## src/rtl/indirect_mem_seq.sv

```systemverilog
// Indirect memory sequencer for the LC-3b MEM stage.
// Executes LDI (load through a pointer) and STI (store through a pointer)
// as two back-to-back data memory accesses while freezing the pipeline.
//
// Memory handshake: a request (dmem_read or dmem_write, with dmem_address,
// dmem_wdata and dmem_byte_enable) is presented and held constant until the
// memory answers with dmem_resp. The request completes on the rising edge
// where dmem_resp is 1, and dmem_rdata is sampled on that edge. dmem_resp is
// ignored whenever no request is outstanding.
module indirect_mem_seq (
    input  logic        clk,
    input  logic        reset,
    input  logic [3:0]  opcode,
    input  logic        valid,
    input  logic [15:0] addr_in,
    input  logic [15:0] store_data,
    input  logic        dmem_resp,
    input  logic [15:0] dmem_rdata,
    output logic        dmem_read,
    output logic        dmem_write,
    output logic [15:0] dmem_address,
    output logic [15:0] dmem_wdata,
    output logic [1:0]  dmem_byte_enable,
    output logic        stall,
    output logic        done,
    output logic [15:0] result,
    output logic [2:0]  dbg_state
);

    localparam logic [3:0] OP_LDI = 4'b1010;
    localparam logic [3:0] OP_STI = 4'b1011;

    typedef enum logic [2:0] {
        IDLE    = 3'd0,
        PTR     = 3'd1,
        DATA_RD = 3'd2,
        DATA_WR = 3'd3,
        DONE    = 3'd4
    } state_t;

    state_t      state;
    state_t      state_next;
    logic        trigger;
    logic [15:0] addr_q;
    logic [15:0] ptr_q;
    logic [15:0] wdata_q;
    logic [3:0]  op_q;

    // Word addresses are always even; the incoming byte-select bit is dropped.
    logic unused_addr_bit;
    assign unused_addr_bit = addr_in[0];

    assign dbg_state = state;

    // A new indirect instruction is accepted only from IDLE.
    always_comb begin
        trigger = 1'b0;
        if (state == IDLE && valid && (opcode == OP_LDI || opcode == OP_STI)) begin
            trigger = 1'b1;
        end
    end

    // Next-state selection; each memory state waits for dmem_resp.
    always_comb begin
        state_next = state;
        case (state)
            IDLE: begin
                if (trigger) state_next = PTR;
            end
            PTR: begin
                if (dmem_resp) state_next = (op_q == OP_LDI) ? DATA_RD : DATA_WR;
            end
            DATA_RD: begin
                if (dmem_resp) state_next = DONE;
            end
            DATA_WR: begin
                if (dmem_resp) state_next = DONE;
            end
            DONE: begin
                state_next = IDLE;
            end
            default: begin
                state_next = IDLE;
            end
        endcase
    end

    // Memory request and pipeline control outputs, forced quiet while reset is high.
    always_comb begin
        dmem_read        = 1'b0;
        dmem_write       = 1'b0;
        dmem_address     = 16'h0000;
        dmem_wdata       = 16'h0000;
        dmem_byte_enable = 2'b00;
        stall            = 1'b0;
        done             = 1'b0;
        if (!reset) begin
            case (state)
                IDLE: begin
                    stall = trigger;
                end
                PTR: begin
                    dmem_read    = 1'b1;
                    dmem_address = addr_q;
                    stall        = 1'b1;
                end
                DATA_RD: begin
                    dmem_read    = 1'b1;
                    dmem_address = ptr_q;
                    stall        = 1'b1;
                end
                DATA_WR: begin
                    dmem_write       = 1'b1;
                    dmem_address     = ptr_q;
                    dmem_wdata       = wdata_q;
                    dmem_byte_enable = 2'b11;
                    stall            = 1'b1;
                end
                DONE: begin
                    done = 1'b1;
                end
                default: begin
                    stall = 1'b0;
                end
            endcase
        end
    end

    // State register and operand/pointer/result capture.
    always_ff @(posedge clk) begin
        if (reset) begin
            state   <= IDLE;
            addr_q  <= 16'h0000;
            ptr_q   <= 16'h0000;
            wdata_q <= 16'h0000;
            op_q    <= 4'h0;
            result  <= 16'h0000;
        end else begin
            state <= state_next;
            if (trigger) begin
                addr_q  <= {addr_in[15:1], 1'b0};
                wdata_q <= store_data;
                op_q    <= opcode;
            end
            if (state == PTR && dmem_resp) begin
                ptr_q <= {dmem_rdata[15:1], 1'b0};
            end
            if (state == DATA_RD && dmem_resp) begin
                result <= dmem_rdata;
            end
        end
    end

endmodule

```

## config.mk

```make
export PLATFORM = asap7
export DESIGN_NAME = indirect_mem_seq
export DESIGN_NICKNAME = d
export VERILOG_FILES = /design/src/rtl/indirect_mem_seq.sv
export SDC_FILE = /design/constraint.sdc
export NUM_CORES = 1
export LEC_CHECK = 0
export BUFFER_PORTS_ARGS = -buffer_cell BUFx2_ASAP7_75t_R
export CAP_MARGIN = 30
export CORE_ASPECT_RATIO = 1.25
export CORE_MARGIN = 3
export CORE_UTILIZATION = 52
export CORNER = BC
export DETAILED_ROUTE_END_ITERATION = 10
export PLACE_DENSITY_LB_ADDON = 0.25
export SLEW_MARGIN = 20
export SYNTH_ARGS = -nofsm -noshare
export SYNTH_HDL_FRONTEND = slang
export SYNTH_SLANG_ARGS = --single-unit
```

## constraint.sdc

```tcl
# times in ps, capacitances in fF
create_clock -name clk -period 233 [get_ports clk]
set_clock_uncertainty 10 [all_clocks]
set_input_delay 11.65 -clock clk [delete_from_list [all_inputs] [get_ports clk]]
set_output_delay 11.65 -clock clk [all_outputs]
set_load 2 [all_outputs]
```

==> results by group, run 1 <==
Layout
  • Area growth from synthesis to final layout: 54.3%
  • Commonest cells after routing, fill and taps aside: BUFx2 (292), DFFHQNx1 (69), NAND2x1 (66), OA211x2 (65), INVx1 (23)
  • Most frequent standard cell in the layout excluding fill and tap cells: BUFx2
  • Final core utilization: 83.1%
  • Final layout net count: 646
  • Antenna Cells: 0
  • Area of all placed cells without fillers: 68.1 um^2
  • Share of final-layout standard cells stronger than drive strength 1: 65.0%

Die
  • Total die area: 232 um^2
  • Number of top-level pins: 113
  • Core area: 82.0 um^2
  • Placement Rows: 37
  • Vertical die dimension: 16.3 um
  • Starting Density: 53.9%
  • Die span in x: 14.2 um

Pwr
  • Part of the total power dissipated in the clock network: 44.5%
  • Sw frac: 21.7%
  • Combinational share of power: 13.9%
  • Worst VDD drop: 0.00587 V
  • Switching pwr: 249 uW
  • Power density relative to cell area: 16900 nW/um^2
  • Internal power: 899 uW
  • Leakage: 44.0 nW
  • Sequential share of power: 41.6%

Timing
  • Highest achievable clock rate: 4.42 GHz
  • Final count of hold timing violations: 0
  • Rel. slew slack: 67.4%
  • Final critical-path required period: 226 ps
  • Fin Setup TNS: 0 ps
  • Worst slew pin tran: 104 ps
  • Setup repair after global routing missed its margin: no
  • Number of pins with negative max-slew slack in the final report: 0
  • Period utilization: 97.1%
  • Number of setup violations in the final report: 0

Drt
  • Wire length per cell: 2.03 um
  • Wire length reported by the detailed router: 1360 um
  • Router iterations before antenna repair: 4
  • DRC violation count after routing: 0
  • Via count of the routed design: 4146
  • Iteration-0 DRC Markers: 123
  • Via count normalized by instance count: 6.20
  • Number of nets with antenna violations after detailed routing: 0

Worst hold path
  • Source of the worst hold timing path: dmem_resp
  • Hold worst-path end: dbg_state[2]
  • Type of the tightest min-delay check: primary input to register
  • Cell count of the worst hold path: 5

Synthesis
  • Yosys warning count: 1
  • Proportion of synthesized chip area in sequential cells: 45.6%
  • Count of distinct cell types in the synthesized netlist: 24
  • Synthesis-stage register bit count: 69
  • Synthesized area per cell: 0.140 um^2
  • Cells after synthesis: 315
  • Post-synthesis instance area: 44.2 um^2
  • Nets in the synthesized netlist: 371

Clocking
  • Maximum level of the CTS H-tree: 3
  • Number of buffers added by the clock tree synthesis step: 9
  • CTS tree: done
  • Root buf cell: BUFx2
  • CTS clock-pin slew for the worst setup and hold paths: 28 ps
  • Skew-Pair Late Insertion Delay: 47 ps
  • TritonCTS sink count: 69
  • Buffer levels on the longest clock path: 2

GRT
  • Largest net degree at the start of global routing: 68
  • Most crowded layer after global routing: M2
  • Overall Global Routing Usage: 6.34%
  • Sum of overflow across all layers after global routing: 0
  • Vias in the first global route: 3574
  • Global Route M3 Usage: 11.0%
  • Global routing usage on M4: 4.65%
  • M2 track demand over resource in global routing: 12.2%
  • First-pass GRT wire length: 1850 um

Critical path
  • FF-to-FF path depth: 7
  • Setup Crit Path Kind: register to primary output
  • CP Data Required Time: 211 ps
  • Maximum fanout encountered on the critical timing path: 17
  • End of the worst register-to-register path: wdata_q[12]
  • Endpoint type of the worst setup path: primary output
  • Worst reg2reg path startpoint: dbg_state[1]
  • Internal reg-to-reg setup slack: 15 ps
  • Startpoint type of the worst setup path: register
  • Crit path arrival time: 205 ps

Place
  • Post-DP Area: 52.2 um^2
  • Final HPWL DP: 830 um
  • Count of input and output buffers: 110
  • Global placer's final weighted congestion: 0.525

Status
  • Outcome: complete, no violations

Job
  • Number of maximum-capacitance constraint violations: 0
-- how the worst max path moves through the flow --
stage	slack, ps	cells past startpoint	from	to
CTS	0.02	5	dbg_state[1]	dmem_address[2]
detailed placement	37	5	dbg_state[1]	wdata_q[10]
floorplan	37	7	dbg_state[2]	dmem_byte_enable[0]
global route	1	6	dbg_state[2]	dmem_address[10]
global placement	39	5	dbg_state[1]	wdata_q[8]
finish	7	6	dbg_state[2]	dmem_byte_enable[1]
-- cell type report --
class                   instances  area (um^2)
inverters                      27         1.24
repair buffers                297         22.4
clock buffers                  16         2.90
well taps                      74         2.16
multi-input cells             185         19.3
flip-flops and latches         69         20.1
fillers                       330         13.9
tie cells                       1       0.0437
-- what timing repair did --
action / CTS / global route
hold endpoints to repair: 68 / 36
hold buffers: 103 / 70
setup buffers: 1 / 1
resized for setup: 4 / 7
pin swaps: 0 / 0
endpoints found under the setup margin: 18 / 19
-- power by group through the flow --
| stage | combinational [mW] | sequential [mW] | clock, mW |
|---|---|---|---|
| after floorplan | 0.0690 | 0.495 | 0 |
| after global placement | 0.0965 | 0.496 | 0 |
| after detailed placement | 0.0973 | 0.496 | 0 |
| after CTS | 0.131 | 0.478 | 0.510 |
| after global routing | 0.166 | 0.479 | 0.526 |
| final | 0.160 | 0.478 | 0.511 |
-- through the flow --
stage / hold WS, ps / setup WS, ps / std cells / total power, mW
detailed placement: 14.4 / 37.4 / 478 / 0.593
global route: 2.03 / 1.28 / 669 / 1.17
floorplan: -3.62 / 36.7 / 315 / 0.563
finish: 3.69 / 6.71 / 669 / 1.15
CTS: -28.1 / 0.0186 / 598 / 1.12
global placement: 14.3 / 38.6 / 478 / 0.592
-- cells in the mapped netlist (all sizes together) --
library cell | number | area (um^2)
AOI21 | 2 | 0.233
AO21 | 2 | 0.175
AND3 | 4 | 0.350
XOR2 | 1 | 0.160
OAI22 | 15 | 2.19
AND2 | 1 | 0.0875
BUF | 33 | 3.48
NAND3 | 1 | 0.160
AND4 | 1 | 0.102
TIELO | 1 | 0.0437
OA211 | 65 | 7.58
INV | 27 | 1.21
NOR2 | 17 | 1.49
OA21 | 1 | 0.102
DFFHQN | 69 | 20.1
OR5 | 2 | 0.233
OR3 | 6 | 0.525
NAND2 | 67 | 5.92
-- cells by family (layout without fill, tap and decap cells) --
family,count (synthesis),after routing,synth area share [%]
AND/OR/NAND/NOR,99,99,20.1
flip-flops,69,69,45.6
AO/OA/AOI/OAI,85,85,23.3
other,1,1,0.0990
XOR/XNOR,1,1,0.363
buffers and inverters,60,340,10.6
-- critical path: stages (launching register included) --
cell	delay, ps
DFFHQNx1	46
BUFx6f	18
NAND2x1	8
OR3x1	21
BUFx5	23
INVx2	13
BUFx2	17
-- routing by layer --
layer | share of wire [%] | wire length [um]
M2 | 31 | 419
M3 | 47 | 637
M4 | 15 | 198
M5 | 7.7 | 104
M6 | 0 | 0
M7 | 0 | 0
-- registers in the layout (all words and copies together) (netlist names) --
signal and cells:
op_q 4, result 16, dbg_state 3, ptr_q 15, wdata_q 16, addr_q 15
Note: power is estimated with default switching activity, not from simulation.
==> inputs of run 2 (changes only) <==
--- a/config.mk
+++ b/config.mk
@@ -13,6 +13,7 @@
 export CORNER = BC
 export DETAILED_ROUTE_END_ITERATION = 10
 export PLACE_DENSITY_LB_ADDON = 0.25
+export REMOVE_ABC_BUFFERS = 1
 export SLEW_MARGIN = 20
 export SYNTH_ARGS = -nofsm -noshare
 export SYNTH_HDL_FRONTEND = slang
==> run 2 against run 1 <==
  * Sequential power hardly changed
  * Final cell count is 1.0% lower
  * Wire length is 0.59% higher
  * Core utilization is 2.8 points lower
  * Critical path depth stayed put
  * Largest cell class unchanged
  * Non-clock buffer count is 6 lower
  * Power is 24% lower
==> results by group, run 2 (synthesis results as in run 1) <==
GRT
  • Vias in the first global route: 3734 (+4.5%)
  • Largest net degree at the start of global routing: 68 (unchanged)
  • Overall Global Routing Usage: 6.48% (+0.14 points)
  • First-pass GRT wire length: 1890 um (+2.2%)
  • Sum of overflow across all layers after global routing: 0 (unchanged)

Layout
  • Area of all placed cells without fillers: 65.8 um^2 (-3.4%)
  • Antenna Cells: 0 (unchanged)
  • Most frequent standard cell in the layout excluding fill and tap cells: BUFx2
  • Largest registers ranked by flip-flop count: result x16, wdata_q x16
  • Area growth from synthesis to final layout: 49.1%
  • Final layout net count: 640 (-0.93%)
  • Commonest cells after routing, fill and taps aside: BUFx2 (289), DFFHQNx1 (69), NAND2x1 (66), OA211x2 (65), INVx1 (24)
  • Share of final-layout standard cells stronger than drive strength 1: 64.5% (-0.59 points)
  • Number of filler instances in the final layout: 377 (+14%)

Clocking
  • CTS tree: done
  • Buffer levels on the longest clock path: 2 (unchanged)
  • Root buf cell: BUFx2
  • CTS clock-pin slew for the worst setup and hold paths: 24 ps (-5 ps)
  • Maximum level of the CTS H-tree: 3 (unchanged)
  • Skew-Pair Late Insertion Delay: 45 ps (-2 ps)
  • Number of buffers added by the clock tree synthesis step: 9 (unchanged)
  • TritonCTS sink count: 69 (unchanged)

Drt
  • Wire length per cell: 2.06 um (+1.7%)
  • Iteration-0 DRC Markers: 97 (-21%)
  • Router iterations before antenna repair: 4 (unchanged)
  • Via count normalized by instance count: 6.10 (-1.6%)
  • Number of nets with antenna violations after detailed routing: 0 (unchanged)
  • Wire length reported by the detailed router: 1370 um (+0.59%)
  • Via count of the routed design: 4037 (-2.6%)
  • DRC violation count after routing: 0 (unchanged)

Job
  • Number of maximum-capacitance constraint violations: 0 (unchanged)

Pwr
  • Tot Pwr: 877 uW (-24%)
  • Power density relative to cell area: 13300 nW/um^2 (-21%)
  • Worst VDD drop: 0.00356 V (-39%)
  • Leakage: 41.4 nW (-5.9%)

Critical path
  • Maximum fanout encountered on the critical timing path: 7 (-10)
  • Crit path arrival time: 204 ps (about the same)
  • CP Data Required Time: 211 ps (about the same)
  • Setup Crit Path Kind: register to primary output
  • Endpoint type of the worst setup path: primary output
  • Startpoint type of the worst setup path: register

Timing
  • Setup repair after global routing missed its margin: yes
  • Period utilization: 97.0% (-0.10 points)
  • Fin Setup TNS: 0 ps (unchanged)
  • Number of pins with negative max-slew slack in the final report: 0 (unchanged)
  • Rel. slew slack: 67.2% (-0.20 points)
  • Worst slew pin tran: 105 ps (+0.651 ps)
  • Highest achievable clock rate: 4.42 GHz (+0.11%)
  • Final critical-path required period: 226 ps (-0.244 ps)
  • Number of setup violations in the final report: 0 (unchanged)
  • Final count of hold timing violations: 0 (unchanged)

Die
  • Number of top-level pins: 113 (unchanged)
  • Starting Density: 53.9% (unchanged)
  • Core area: 82.0 um^2 (unchanged)
  • Placement Rows: 37 (unchanged)
  • Vertical die dimension: 16.3 um (unchanged)
  • Total die area: 232 um^2 (unchanged)
  • Die span in x: 14.2 um (unchanged)

Place
  • Final HPWL DP: 832 um (+0.25%)
  • Count of input and output buffers: 110 (unchanged)
  • Post-DP Area: 52.2 um^2 (about the same)
  • Global placer's final weighted congestion: 0.521 (-0.78%)

Worst hold path
  • Type of the tightest min-delay check: primary input to register

Status
  • Outcome: complete, no violations
[run 2: power by group]
group	switching [mW]	internal, mW	total (mW)
combinational	0.0624	0.0936	0.156
clock	0.153	0.0902	0.243
sequential	0.0127	0.465	0.478
total	0.228	0.649	0.877
[run 2: layout make-up]
class,instances,area [um^2],share of cell area [%]
inverter,27,1.22,1.86
multi-input combinational,185,19.3,29.3
timing repair buffer,291,21.8,33.1
tie,1,0.0437,0.0664
clock inverter,1,0.0729,0.111
tap,74,2.16,3.28
clock buffer,14,1.11,1.68
sequential,69,20.1,30.6
[run 2: critical path, cell delays in order, from the launching register on]
cell	delay [ps]
DFFHQNx1	42
BUFx3	20
INVx1	13
OR3x1	27
BUFx3	22
OAI22x1	13
BUFx2	19
[run 2: per-stage QoR]
step           std cells  hold slack [ps]  setup slack, ps  util [%]
4_1_cts              597            -26.1            0.310      74.3
3_5_place_dp         479             14.8             37.8      63.6
6_report             662             3.38             6.96      80.3
3_3_place_gp         479             14.7             40.1      63.6
5_1_grt              662             1.65            -2.69      80.3
2_1_floorplan        282            -3.62            -89.2         -
[run 2: layer usage]
metal	track usage (%)	vias up	wire, um
M7	0	-	0
M6	0	0	0
M5	3.83	0	101
M4	5.26	63	220
M3	11.3	267	621
M2	11.8	2100	424
M1	-	1607	-
[run 2: worst paths after layout]
check                                   from                to  slack (ps)  cells past startpoint
worst max-delay path            dbg_state[1]  dmem_address[12]           7                      6
worst min register to register       op_q[1]           op_q[1]          29                      1
worst max register to register  dbg_state[1]        addr_q[12]          19                      7
worst min-delay path               opcode[2]           op_q[1]           3                      4
[run 2: what timing repair did]
item / in CTS / in global routing
pin swaps: 0 / 0
resized for setup: 1 / 7
setup endpoints to repair: 12 / 22
hold buffers: 102 / 65
setup buffers: 1 / 0
hold endpoints to repair: 68 / 32
==> inputs of run 3 (changes only) <==
--- a/config.mk
+++ b/config.mk
@@ -14,6 +14,7 @@
 export DETAILED_ROUTE_END_ITERATION = 10
 export PLACE_DENSITY_LB_ADDON = 0.25
 export REMOVE_ABC_BUFFERS = 1
+export SETUP_SLACK_MARGIN = 40.0
 export SLEW_MARGIN = 20
 export SYNTH_ARGS = -nofsm -noshare
 export SYNTH_HDL_FRONTEND = slang
==> run 3 against run 2 <==
  * Combinational power increased by 10%
  * Critical path type unchanged
  * Setup slack improved by 5.3 ps
  * Non-clock buffer count grew 8
==> results by group, run 3 (synthesis results as in run 1) <==
Pwr
  • Tot Pwr: 898 uW (+2.5%)
  • Power density relative to cell area: 12900 nW/um^2 (-3.0%)
  • Switching pwr: 238 uW (+4.4%)
  • Part of the total power dissipated in the clock network: 27.5% (-0.2 points)
  • Worst VDD drop: 0.00366 V (+2.8%)
  • Combinational share of power: 19.2% (+1.4 points)
  • Sequential share of power: 53.3% (-1.2 points)
  • Internal power: 661 uW (+1.8%)
  • Leakage: 48.4 nW (+17%)
  • Sw frac: 26.4% (+0.48 points)

Drt
  • Number of nets with antenna violations after detailed routing: 0 (unchanged)
  • Via count of the routed design: 4292 (+6.3%)
  • Wire length reported by the detailed router: 1490 um (+9.1%)
  • Total length of routed M3 wires: 693 um (+12%)
  • Routed length on M2: 455 um (+7.3%)
  • Routed length on M4: 259 um (+18%)
  • Iteration-0 DRC Markers: 106 (+9.3%)
  • Via count normalized by instance count: 6.41 (+5.0%)
  • Wire length per cell: 2.23 um (+7.8%)
  • Router iterations before antenna repair: 4 (unchanged)
  • DRC violation count after routing: 0 (unchanged)

Timing
  • Highest achievable clock rate: 4.53 GHz (+2.4%)
  • Setup repair after global routing missed its margin: yes
  • Period utilization: 94.7% (-2.3 points)
  • Final critical-path required period: 221 ps (-5.35 ps)
  • Number of setup violations in the final report: 0 (unchanged)
  • Number of pins with negative max-slew slack in the final report: 0 (unchanged)
  • Fin Setup TNS: 0 ps (unchanged)
  • Worst slew pin tran: 99.0 ps (-6.06 ps)
  • Final count of hold timing violations: 0 (unchanged)
  • Rel. slew slack: 69.1% (+1.9 points)

Die
  • Die span in x: 14.2 um (unchanged)
  • Number of top-level pins: 113 (unchanged)
  • Placement Rows: 37 (unchanged)
  • Vertical die dimension: 16.3 um (unchanged)
  • Total die area: 232 um^2 (unchanged)
  • Core area: 82.0 um^2 (unchanged)
  • Starting Density: 53.9% (unchanged)

Layout
  • Area growth from synthesis to final layout: 57.5%
  • Most frequent standard cell in the layout excluding fill and tap cells: BUFx2
  • Final layout net count: 648 (+1.3%)
  • Commonest cells after routing, fill and taps aside: BUFx2 (239), DFFHQNx1 (69), NAND2x1 (65), OA211x2 (65), BUFx3 (39)
  • Largest registers ranked by flip-flop count: result x16, wdata_q x16
  • Area of all placed cells without fillers: 69.6 um^2 (+5.6%)
  • Share of final-layout standard cells stronger than drive strength 1: 66.6% (+2.2 points)
  • Antenna Cells: 0 (unchanged)

Critical path
  • Endpoint type of the worst setup path: primary output
  • Startpoint type of the worst setup path: register
  • Crit path arrival time: 199 ps (-5 ps)
  • Setup Crit Path Kind: register to primary output
  • CP Data Required Time: 211 ps (about the same)
  • Maximum fanout encountered on the critical timing path: 16 (+9)

Clocking
  • Number of buffers added by the clock tree synthesis step: 9 (unchanged)
  • CTS tree: done
  • Skew-Pair Late Insertion Delay: 46 ps (about the same)
  • Root buf cell: BUFx2
  • Buffer levels on the longest clock path: 2 (unchanged)
  • Maximum level of the CTS H-tree: 3 (unchanged)
  • CTS clock-pin slew for the worst setup and hold paths: 26 ps (+2 ps)
  • TritonCTS sink count: 69 (unchanged)

GRT
  • First-pass GRT wire length: 1890 um (-0.32%)
  • Sum of overflow across all layers after global routing: 0 (unchanged)
  • Overall Global Routing Usage: 6.44% (-0.040 points)
  • Vias in the first global route: 3728 (-0.16%)
  • Largest net degree at the start of global routing: 68 (unchanged)

Place
  • Final HPWL DP: 832 um (unchanged)
  • Global placer's final weighted congestion: 0.521 (unchanged)
  • Post-DP Area: 52.2 um^2 (unchanged)
  • Count of input and output buffers: 110 (unchanged)

Status
  • Outcome: complete, no violations

Job
  • Number of maximum-capacitance constraint violations: 0 (unchanged)

Worst hold path
  • Type of the tightest min-delay check: primary input to register
run 3: layer usage:
metal | up-vias | share of wire, % | track usage (%)
M7 | - | 0 | 0
M2 | 2243 | 31 | 11.7
M3 | 363 | 46 | 11.5
M1 | 1623 | - | -
M4 | 63 | 17 | 5.19
M5 | 0 | 5.6 | 3.64
M6 | 0 | 0 | 0
run 3: layout make-up:
type / count / area, um^2
timing repair buffer: 299 / 25.0
sequential: 69 / 20.1
multi-input combinational: 185 / 19.8
fill: 306 / 12.4
tap: 74 / 2.16
inverter: 27 / 1.31
clock buffer: 14 / 1.11
clock inverter: 1 / 0.0729
tie: 1 / 0.0437
run 3: timing repair:
| action | CTS | global route |
|---|---|---|
| gates resized for setup | 56 | 54 |
| pin swaps | 2 | 8 |
| hold endpoints to repair | 68 | 47 |
| setup buffers | 7 | 7 |
| endpoints found under the setup margin | 39 | 82 |
| hold buffers | 102 | 50 |
| cloned | 3 | 7 |
run 3: worst max-delay path, cell delays in order (launching register included):
cell and delay, ps:
DFFHQNx1 43, BUFx3 15, INVx2 6, OR3x1 23
BUFx6f 19, OAI22x1 15, BUFx3 18
run 3: power groups by stage:
stage	combinational, mW	clock, mW	sequential [mW]
after floorplan	0.0610	0	0.496
after global placement	0.0967	0	0.496
after detailed placement	0.0979	0	0.496
after CTS	0.140	0.243	0.477
after global routing	0.179	0.258	0.479
final	0.172	0.247	0.479
run 3: worst paths after layout:
check,from,to,slack [ps],depth (start not counted)
hold / removal,opcode[3],dbg_state[0],6,4
hold reg to reg,op_q[1],op_q[1],27,1
setup / recovery,dbg_state[2],dmem_address[6],12,6
setup reg to reg,dbg_state[0],wdata_q[0],29,6
run 3: per-stage QoR:
stage | cells | util (%) | worst slack (ps) | hold slack, ps
floorplan | 282 | - | -89.2 | -3.62
global placement | 479 | 63.6 | 40.1 | 14.7
detailed placement | 479 | 63.6 | 37.8 | 14.8
CTS | 606 | 76.4 | 17.7 | -25.2
global route | 670 | 84.8 | 7.55 | 3.61
finish | 670 | 84.8 | 12.3 | 5.75
